==> src/rtl/acc_ctrl_pkg.sv <==
// Shared types and constants for the step/run accumulator controller.
package acc_ctrl_pkg;

  localparam int unsigned DEF_WIDTH = 7;
  localparam int unsigned DEF_CNT_W = 4;

  localparam logic OP_ADD = 1'b0;
  localparam logic OP_SUB = 1'b1;

  typedef enum logic [1:0] {
    IDLE = 2'd0,
    STEP = 2'd1,
    RUN  = 2'd2,
    DONE = 2'd3
  } state_t;

endpackage

==> src/rtl/acc_alu.sv <==
// Combinational accumulator ALU: add or reverse-subtract with carry/borrow.
// Define ACC_SATURATE_EN to clamp on overflow/borrow instead of wrapping.
module acc_alu
  import acc_ctrl_pkg::*;
#(
  parameter int unsigned WIDTH = DEF_WIDTH
) (
  input  logic [WIDTH-1:0] result,
  input  logic [WIDTH-1:0] operand,
  input  logic             op_sub,
  output logic [WIDTH-1:0] next_result,
  output logic             next_carry
);

  logic [WIDTH:0]   sum;
  logic [WIDTH-1:0] diff;
  logic             borrow;

  always_comb begin
    sum         = {1'b0, result} + {1'b0, operand};
    diff        = operand - result;
    borrow      = (operand < result);
    next_result = sum[WIDTH-1:0];
    next_carry  = sum[WIDTH];
    if (op_sub == OP_SUB) begin
      next_result = diff;
      next_carry  = borrow;
`ifdef ACC_SATURATE_EN
      if (borrow) next_result = '0;
`endif
    end else begin
`ifdef ACC_SATURATE_EN
      if (sum[WIDTH]) next_result = '1;
`endif
    end
  end

endmodule

==> src/rtl/acc_step_ctrl.sv <==
// Step/run accumulator controller: edge-triggered FSM driving acc_alu.
// Saturating arithmetic is selected with the ACC_SATURATE_EN macro.
module acc_step_ctrl
  import acc_ctrl_pkg::*;
#(
  parameter int unsigned WIDTH = DEF_WIDTH,
  parameter int unsigned CNT_W = DEF_CNT_W
) (
  input  logic             CLOCK_50,
  input  logic             reset,
  input  logic             step_in,
  input  logic             clear_n,
  input  logic             mode_run,
  input  logic [CNT_W-1:0] run_count,
  input  logic             op_sub,
  input  logic [WIDTH-1:0] operand,
  output logic [WIDTH-1:0] result,
  output logic             carry,
  output logic             busy,
  output logic             done
);

  state_t           state_q, state_d;
  logic [CNT_W-1:0] cnt_q, cnt_d;
  logic             step_q;
  logic             armed_q;
  logic             trigger;
  logic             op_en;
  logic [WIDTH-1:0] alu_result;
  logic             alu_carry;

  // armed_q masks the first cycle after reset so a held-high button cannot trigger
  assign trigger = armed_q & step_in & ~step_q;

  acc_alu #(.WIDTH(WIDTH)) u_alu (
    .result      (result),
    .operand     (operand),
    .op_sub      (op_sub),
    .next_result (alu_result),
    .next_carry  (alu_carry)
  );

  always_comb begin
    state_d = state_q;
    cnt_d   = cnt_q;
    op_en   = 1'b0;
    case (state_q)
      IDLE: begin
        if (trigger) begin
          if (!mode_run) begin
            state_d = STEP;
          end else if (run_count != '0) begin
            state_d = RUN;
            cnt_d   = run_count;
          end else begin
            state_d = DONE;
          end
        end
      end
      STEP: begin
        op_en   = 1'b1;
        state_d = DONE;
      end
      RUN: begin
        op_en = 1'b1;
        cnt_d = cnt_q - CNT_W'(1);
        if (cnt_q == CNT_W'(1)) state_d = DONE;
      end
      DONE:    state_d = IDLE;
      default: state_d = IDLE;
    endcase
    // clear aborts everything, including a simultaneous trigger
    if (!clear_n) begin
      state_d = IDLE;
      cnt_d   = '0;
      op_en   = 1'b0;
    end
  end

  always_ff @(posedge CLOCK_50) begin
    if (reset) begin
      state_q <= IDLE;
      cnt_q   <= '0;
      step_q  <= 1'b0;
      armed_q <= 1'b0;
      result  <= '0;
      carry   <= 1'b0;
      busy    <= 1'b0;
      done    <= 1'b0;
    end else begin
      state_q <= state_d;
      cnt_q   <= cnt_d;
      step_q  <= step_in;
      armed_q <= 1'b1;
      busy    <= (state_d == STEP) || (state_d == RUN);
      done    <= (state_d == DONE);
      if (!clear_n) begin
        result <= '0;
        carry  <= 1'b0;
      end else if (op_en) begin
        result <= alu_result;
        carry  <= alu_carry;
      end
    end
  end

endmodule
==> config.mk <==
export PLATFORM = asap7
export DESIGN_NAME = acc_step_ctrl
export DESIGN_NICKNAME = d
export VERILOG_FILES = /design/src/rtl/acc_ctrl_pkg.sv /design/src/rtl/acc_alu.sv /design/src/rtl/acc_step_ctrl.sv
export SDC_FILE = /design/constraint.sdc
export NUM_CORES = 1
export LEC_CHECK = 0
export CAP_MARGIN = 0
export CORE_ASPECT_RATIO = 1.5
export CORE_MARGIN = 1
export CORE_UTILIZATION = 42
export CORNER = TC
export CTS_BUF_LIST = BUFx8_ASAP7_75t_R
export DETAILED_ROUTE_END_ITERATION = 6
export DONT_BUFFER_PORTS = 1
export SLEW_MARGIN = 20
export SYNTH_ARGS = -nofsm -noshare
export SYNTH_HDL_FRONTEND = slang
export SYNTH_SLANG_ARGS = --single-unit
==> constraint.sdc <==
# times in ps, capacitances in fF
create_clock -name CLOCK_50 -period 340 [get_ports CLOCK_50]
set_input_delay 34 -clock CLOCK_50 [delete_from_list [all_inputs] [get_ports CLOCK_50]]
set_output_delay 34 -clock CLOCK_50 [all_outputs]
set_load 5 [all_outputs]
==> flow_summary.toml, run 1 <==
[status]
outcome = "complete, no violations"

[logic_synthesis]
ys_seq_area_share_pct = 21.9
synth.area.top_cells = "DFFHQNx1 22%, NAND2x1 6.2%, OA211x2 5.4%, AND3x1 5.1%, AOI221x1 5.1%"
ys_warn_count = 1
ys_ff_latch = 18
synth.top_cell.area_share_pct = 21.9
postSynthNetCount = 213
async_flop_share_pct = 0
synth_cell_types = 41
yosys.area.top_type = "DFFHQNx1"
synth_area_um2 = 24.0
syn_avg_cell_area_um2 = 0.123
yosys-top-cells-count = "23 x INVx1, 18 x DFFHQNx1, 17 x NAND2x1"
post-synth-top-count-cell = "INVx1"
synth_cells = 194
dominantRegCellSynth = "DFFHQNx1"

[clock_tree]
path_clk_slew_ps = 15
htreeDepth = 1
root_buffer = "BUFx8"
cts_num_sinks = 18
cts_tree = "built"
cts.path.max_buffers = 2
clkLatencyLatePin_ps = 44
cts_buffers = 3
cts_hold_buf = 3
cts_setup_buffers = 0
cts_resized = 0

[finish]
areaGrowthSynthToFinish_pct = 8.52
diodes = 0
fill_cells = 292
final-seq-area_um2 = 5.25
multiInputGateArea_um2 = 16.5
drive_gt1_share_pct = 33.5
layoutNonFillerInstCount = 260
nNetsFinal = 215

[global_routing]
first_global_vias = 1696
use_m2_pct = 10.8
grt_pass1_wl_um = 756
grtUsageTotal_pct = 6.41
top_usage_layer = "M3"
m3_usage_pct = 15.7
m4_usage_pct = 1.66
grt_overflow_total = 0
grt_max_degree = 21

[floorplan]
initial_core_util_pct = 44.1
rows = 33
die_h_um = 11.2
core_um2 = 54.4
die_area_um2 = 91.9
die_w_um = 8.17
io_pins = 27

[routing]
vias = 1695
ant_nets = 0
routed_wirelength_um = 464
drt_iter0_drc = 19
drc = 0
viasPerCell = 6.52
drt_pass1_iterations = 3
wl_per_cell_um = 1.78

[timing]
fin_crit_sh_pct = 90.1
fin_crit_ps = 306
fin_skew_ps = 1.89
max_freq_mhz = 3270
timing.hold.ws_ps = 3.21
slew_headroom_pct = 67.3
setup_violations = 0
rsz0062_at_grt = "no"
slew_violations = 0
worst_slew_pin_slew_ps = 105
final_hold_viol_count = 0
final.setup.tns_ps = 0

[worst_setup_path]
rr_startpoint = "result[0]"
worst-path-max-fanout = 5
worstPathRequired_ps = 369
rr_worst_depth = 8
worstSetupPathType = "flop to flop"
start_kind = "flop"
startpoint = "result[0]"
rrSetupSlack_ps = 34
worstPathArrival_ps = 335
end_kind = "flop"
endpoint = "result[4]"
reg2reg_to = "result[4]"

[power]
power.internal_w = 0.000108
leakage_nw = 21.8
p_switching_w = 0.0000355
powerDensity_nw_per_um2 = 5530
swShare_pct = 24.7
power.total_w = 0.000144
combPwrFrac_pct = 19.1
ir_drop_mv = 1.45
seq_power_share_pct = 46.5
clkPwrFrac_pct = 34.4

[worst_hold_path]
hold_path_class = "primary input to flop"

[job]
maxCapViolations = 0

[place]
place_congestion = 0.515
dp.cells = 254
port_buffers = 0
hpwl_um = 371
[routing by layer]
metal	share of wire (%)	routed length [µm]	vias to the layer above
M1	-	-	691
M2	31	144	913
M3	57	263	72
M4	6.7	31	19
M5	5.4	25	0
M6	0	0	0
M7	0	0	-
[cell type report]
class	count	area share [%]
Inverter	26	4.71
Timing Repair Buffer	7	2.19
Sequential cell	18	20.2
Tap cell	66	7.40
Multi-Input combinational cell	140	63.5
Clock buffer	3	2.02
[worst min path at each step]
stage	to	slack, ps	cells after the start	from
after CTS	cnt_q[0]	3	2	run_count[0]
after global placement	state_q[1]	35	1	reset
after floorplan	state_q[1]	33	1	reset
after detailed placement	state_q[1]	35	1	reset
final	cnt_q[0]	3	2	run_count[0]
after global routing	cnt_q[0]	5	2	run_count[0]
[placed cells by master, fill, tap and decap left out, types with 2 or more instances in the layout]
cell	n
DFFHQNx1	18
NOR2x1	5
OA22x2	2
AND5x1	2
OR4x1	2
AOI211x1	3
BUFx2	3
AO221x1	3
AND4x1	2
MAJx2	6
AOI21x1	3
OA21x2	6
OA211x2	11
AND3x1	14
INVx2	3
BUFx8	3
OAI21x1	7
INVx1	22
OR2x2	2
FAx1	2
XNOR2x2	5
OAI22x1	3
AO22x1	4
AO21x1	11
AOI221x1	6
BUFx3	4
XOR2x2	3
NAND2x1	17
AND2x2	10
[kinds of logic after synthesis]
logic type / synth area share (%)
AO/OA/AOI/OAI: 34.4
adder cells (fa/ha/maj): 4.99
AND/OR/NAND/NOR: 23.4
XOR/XNOR: 6.09
flip-flops: 21.9
buffers and inverters: 9.19
[per-stage QoR]
stage,cell area (µm²),utilization [%],worst slack [ps]
detailed placement,25.3,46.4,32.8
CTS,26.0,47.8,34.4
global placement,25.3,46.4,34.8
finish,26.0,47.8,33.8
floorplan,24.0,-,10.2
global route,26.0,47.8,27.1
[power by group through the flow]
stage / combinational, W / sequential [W] / clock, W
6_report: 0.0000275 / 0.0000669 / 0.0000494
5_1_grt: 0.0000287 / 0.0000670 / 0.0000519
4_1_cts: 0.0000275 / 0.0000669 / 0.0000500
3_5_place_dp: 0.0000269 / 0.0000687 / 0
3_3_place_gp: 0.0000267 / 0.0000687 / 0
2_1_floorplan: 0.0000296 / 0.0000680 / 0
[critical path, cell delays in order, from the launching register on]
cell	delay [ps]
DFFHQNx1	67
NOR2x1	22
FAx1	29
MAJx2	36
MAJx2	30
OR2x2	24
OA211x2	34
OA211x2	33
NOR3x1	14
[flip-flops by register name (all words and copies together), names as in the netlist]
signal,count
result,7
busy,1
armed_q,1
carry,1
cnt_q,4
state_q,2
done,1
step_q,1
No activity file was read; power rests on OpenSTA's default activity.
==> run 2: changes to the inputs <==
--- a/config.mk
+++ b/config.mk
@@ -8,11 +8,12 @@
 export CAP_MARGIN = 0
 export CORE_ASPECT_RATIO = 1.5
 export CORE_MARGIN = 1
-export CORE_UTILIZATION = 42
+export CORE_UTILIZATION = 55
 export CORNER = TC
 export CTS_BUF_LIST = BUFx8_ASAP7_75t_R
 export DETAILED_ROUTE_END_ITERATION = 6
 export DONT_BUFFER_PORTS = 1
+export PLACE_DENSITY = 0.73
 export SLEW_MARGIN = 20
 export SYNTH_ARGS = -nofsm -noshare
 export SYNTH_HDL_FRONTEND = slang
==> flow_summary.toml, run 2 (synthesis gave the netlist of run 1 again) <==
[worst_setup_path]
rr_startpoint = "result[0]"
rr_worst_depth = 8
cpLargestDelayFamily = "adder cells"
crit_chain = "NOR2x1 -> FAx1 -> MAJx2 -> MAJx2 -> OR2x2 -> OA211x2 -> OA211x2 -> NOR3x1"
max_stage_delay_ps = 68
reg2reg_to = "result[4]"
rrSetupSlack_ps = 30
crit_path_top_delay_cell = "DFFHQNx1"
start_kind = "flop"
cp.buffers_inverters = 0
worst-path-max-fanout = 5
end_kind = "flop"
worstPathRequired_ps = 370
worstPathArrival_ps = 341
worstSetupPathType = "flop to flop"

[floorplan]
die_area_um2 = 74.5
die_w_um = 7.39
io_pins = 27
core_um2 = 41.9
die_h_um = 10.1
initial_core_util_pct = 57.2
rows = 29

[worst_hold_path]
hold_path_end = "cnt_q[2]"
worstHoldStart = "run_count[2]"
hold_path_class = "primary input to flop"
hold_path_depth = 2

[timing]
slew_headroom_pct = 67.4
fin_crit_sh_pct = 91.3
setup_violations = 0
fin_crit_ps = 310
slew_violations = 0
worst_slew_pin_slew_ps = 104
max_freq_mhz = 3220
final.setup.tns_ps = 0
rsz0062_at_grt = "no"
final_hold_viol_count = 0
timing.hold.ws_ps = 1.87
fin_skew_ps = 1.57

[power]
powerDensity_nw_per_um2 = 6010
ir_drop_mv = 2.85
power.total_w = 0.000156
leakage_nw = 22.1

[routing]
routed_wirelength_um = 474
dr_wl_m3_um = 272
drt_iter0_drc = 20
drc = 0
vias = 1792
drt_pass1_iterations = 2
ant_nets = 0
dr_wl_m4_um = 33
wl_m2_um = 145
wl_per_cell_um = 1.87
viasPerCell = 7.08

[finish]
multiInputGateArea_um2 = 16.5
final_cell_area_um2 = 25.9
final_common_cell = "INVx1"
top_regs = "result x7, cnt_q x4, state_q x2"
areaGrowthSynthToFinish_pct = 8.28
nNetsFinal = 215
final-seq-area_um2 = 5.25
largest-register = "result"
fill_cells = 248
largest_register_ffs = 7
drive_gt1_share_pct = 33.8
final_cell_mix = "22 x INVx1, 18 x DFFHQNx1, 17 x NAND2x1"
diodes = 0

[clock_tree]
path_clk_slew_ps = 15
cts_num_sinks = 18
clkLatencyLatePin_ps = 45
htreeDepth = 1
cts_buffers = 3
cts_tree = "built"
root_buffer = "BUFx8"
cts_setup_buffers = 0
cts.path.max_buffers = 2
cts_hold_buf = 3
cts_resized = 0

[place]
port_buffers = 0
hpwl_um = 374
place_congestion = 0.529
place_area_um2 = 25.0

[status]
outcome = "complete, no violations"

[global_routing]
grtUsageTotal_pct = 8.04
grt_overflow_total = 0
grt_max_degree = 21
grt_pass1_wl_um = 760
first_global_vias = 1695

[job]
maxCapViolations = 0
-- run 2: worst max-delay path by stage --
stage           endpoint  cells after the start  startpoint  slack [ps]
4_1_cts        result[4]                      8   result[0]          29
5_1_grt        result[4]                      8   result[0]          20
3_3_place_gp   result[4]                      8   result[0]          33
2_1_floorplan  result[4]                      8   result[1]          10
6_report       result[4]                      8   result[0]          30
3_5_place_dp   result[4]                      8   result[0]          29
-- run 2: where the power goes --
group / switching [W] / internal (W)
sequential: 0.00000186 / 0.0000649
clock: 0.0000215 / 0.0000398
combinational: 0.0000146 / 0.0000132
total: 0.0000380 / 0.000118
-- run 2: cell type report --
cell class	instances	area share [%]
flip-flops and latches	18	20.2
multi-input cells	140	63.6
well taps	58	6.52
repair buffers	7	2.19
clock buffers	4	2.70
inverters	26	4.72
-- run 2: layer usage --
metal	vias to the layer above	part of all wire (%)	global-route usage, %
M1	693	-	-
M2	986	31	14.5
M3	93	57	18.9
M4	20	7.0	1.70
M5	0	4.9	3.26
M6	0	0	0
M7	-	0	0
-- run 2: stage by stage --
stage	cells	setup WS (ps)	util [%]
after floorplan	194	10.2	-
after global placement	246	32.8	59.8
after detailed placement	246	29.4	59.8
after CTS	253	29.3	62.0
after global routing	253	19.8	62.0
final	253	29.5	62.0
==> run 3: changes to the inputs <==
--- a/config.mk
+++ b/config.mk
@@ -6,14 +6,16 @@
 export NUM_CORES = 1
 export LEC_CHECK = 0
 export CAP_MARGIN = 0
+export CELL_PAD_IN_SITES_DETAIL_PLACEMENT = 0
+export CELL_PAD_IN_SITES_GLOBAL_PLACEMENT = 2
 export CORE_ASPECT_RATIO = 1.5
 export CORE_MARGIN = 1
-export CORE_UTILIZATION = 55
+export CORE_UTILIZATION = 42
 export CORNER = TC
 export CTS_BUF_LIST = BUFx8_ASAP7_75t_R
 export DETAILED_ROUTE_END_ITERATION = 6
 export DONT_BUFFER_PORTS = 1
-export PLACE_DENSITY = 0.73
+export PLACE_DENSITY_LB_ADDON = 0.1
 export SLEW_MARGIN = 20
 export SYNTH_ARGS = -nofsm -noshare
 export SYNTH_HDL_FRONTEND = slang
==> flow_summary.toml, run 3 (synthesis gave the netlist of run 1 again) <==
[finish]
layoutNonFillerInstCount = 261
fin_util_pct = 48.1
largest-register = "result"
largest_register_ffs = 7
nNetsFinal = 215
final_cell_mix = "22 x INVx1, 18 x DFFHQNx1, 17 x NAND2x1"
final_common_cell = "INVx1"
drive_gt1_share_pct = 33.8
diodes = 0
fill_cells = 301
areaGrowthSynthToFinish_pct = 9.25
top_regs = "result x7, cnt_q x4, state_q x2"

[worst_setup_path]
max_stage_delay_ps = 68
end_kind = "flop"
reg2reg_to = "result[4]"
crit_chain = "NOR2x1 -> FAx1 -> MAJx2 -> MAJx2 -> OR2x2 -> OA211x2 -> OA211x2 -> NOR3x1"
worstPathArrival_ps = 344
rr_startpoint = "result[0]"
rrSetupSlack_ps = 26
rr_worst_depth = 8
start_kind = "flop"
worstPathRequired_ps = 370
worst-path-max-fanout = 5
startpoint = "result[0]"
endpoint = "result[4]"
crit_path_top_delay_cell = "DFFHQNx1"
worstSetupPathType = "flop to flop"

[routing]
ant_nets = 0
vias = 1759
wl_per_cell_um = 1.91
viasPerCell = 6.74
wl_m2_um = 172
drt_iter0_drc = 44
drc = 0
routed_wirelength_um = 498
dr_wl_m3_um = 275
dr_wl_m4_um = 30
top_layer = "M5"
drt_pass1_iterations = 6

[power]
leakage_nw = 22.1
powerDensity_nw_per_um2 = 5940
ir_drop_mv = 1.56

[timing]
final.setup.tns_ps = 0
rsz0062_at_grt = "no"
setup_violations = 0
worst_slew_pin_slew_ps = 108
slew_headroom_pct = 66.4
max_freq_mhz = 3190
final_hold_viol_count = 0
fin_crit_ps = 314
fin_crit_sh_pct = 92.3
fin_skew_ps = 1.58
slew_violations = 0

[clock_tree]
cts_setup_buffers = 0
clkLatencyLatePin_ps = 45
cts_buffers = 3
cts_tree = "built"
htreeDepth = 1
cts.path.max_buffers = 2
path_clk_slew_ps = 15
cts_num_sinks = 18
root_buffer = "BUFx8"

[floorplan]
rows = 33
die_w_um = 8.17
die_h_um = 11.2
io_pins = 27
initial_core_util_pct = 44.1
core_um2 = 54.4
die_area_um2 = 91.9

[place]
port_buffers = 0
hpwl_um = 391
dp.cells = 254
place_congestion = 0.538

[status]
outcome = "complete, no violations"

[global_routing]
grtUsageTotal_pct = 6.88
grt_pass1_wl_um = 800
first_global_vias = 1690
grt_overflow_total = 0
grt_max_degree = 21

[job]
maxCapViolations = 0

[worst_hold_path]
hold_path_class = "primary input to flop"
-- run 3: cell counts in the layout (fill, tap and decap cells not counted) --
Identical to the previous run, type by type.
-- run 3: metal layers --
layer | vias up | GRT usage, %
M1 | 691 | -
M2 | 966 | 12.9
M3 | 84 | 15.8
M4 | 18 | 1.93
M5 | 0 | 2.59
M6 | 0 | 0
M7 | - | 0
-- run 3: metrics by stage --
step	setup slack [ps]	instance area (µm²)	total power, W	hold slack (ps)
global placement	31.1	25.3	0.0000956	33.9
floorplan	10.2	24.0	0.0000976	33.4
global route	19.1	26.2	0.000160	4.27
CTS	28.5	26.2	0.000156	1.94
detailed placement	29.6	25.3	0.0000959	34.1
finish	26.2	26.2	0.000155	2.02
-- run 3: final cells by class --
type                       instances  area, µm²  share of cell area (%)
tap                               66       1.92                    7.35
inverter                          26       1.22                    4.68
timing repair buffer               7      0.569                    2.17
sequential                        18       5.25                    20.1
multi-input combinational        140       16.5                    63.1
clock buffer                       4      0.700                    2.67
-- run 3: where the power goes --
part / total (W) / internal (W) / leakage, nW / switching [W]
registers: 0.0000668 / 0.0000649 / 3.97 / 0.00000190
clock network: 0.0000610 / 0.0000398 / 0.955 / 0.0000212
logic: 0.0000277 / 0.0000132 / 17.2 / 0.0000145
total: 0.000155 / 0.000118 / 22.1 / 0.0000376
-- run 3: critical path, delay by kind of cell (launching register included) --
kind,cells,cell delay (ps)
compound gates,2,67
flops,1,68
simple gates,3,62
fa+ha+maj,3,100
-- run 3: timing repair --
| item | CTS | global route |
|---|---|---|
| hold buffers | 3 | 0 |
| hold endpoints to repair | 3 | 0 |
| resized for setup | 0 | 0 |
-- run 3: worst min path at each step --
| stage | startpoint | to | slack (ps) | cells past startpoint |
|---|---|---|---|---|
| after detailed placement | reset | state_q[1] | 34 | 1 |
| after floorplan | reset | state_q[1] | 33 | 1 |
| final | run_count[0] | cnt_q[0] | 2 | 2 |
| after global placement | reset | state_q[1] | 34 | 1 |
| after global routing | run_count[2] | cnt_q[2] | 4 | 2 |
| after CTS | run_count[0] | cnt_q[0] | 2 | 2 |
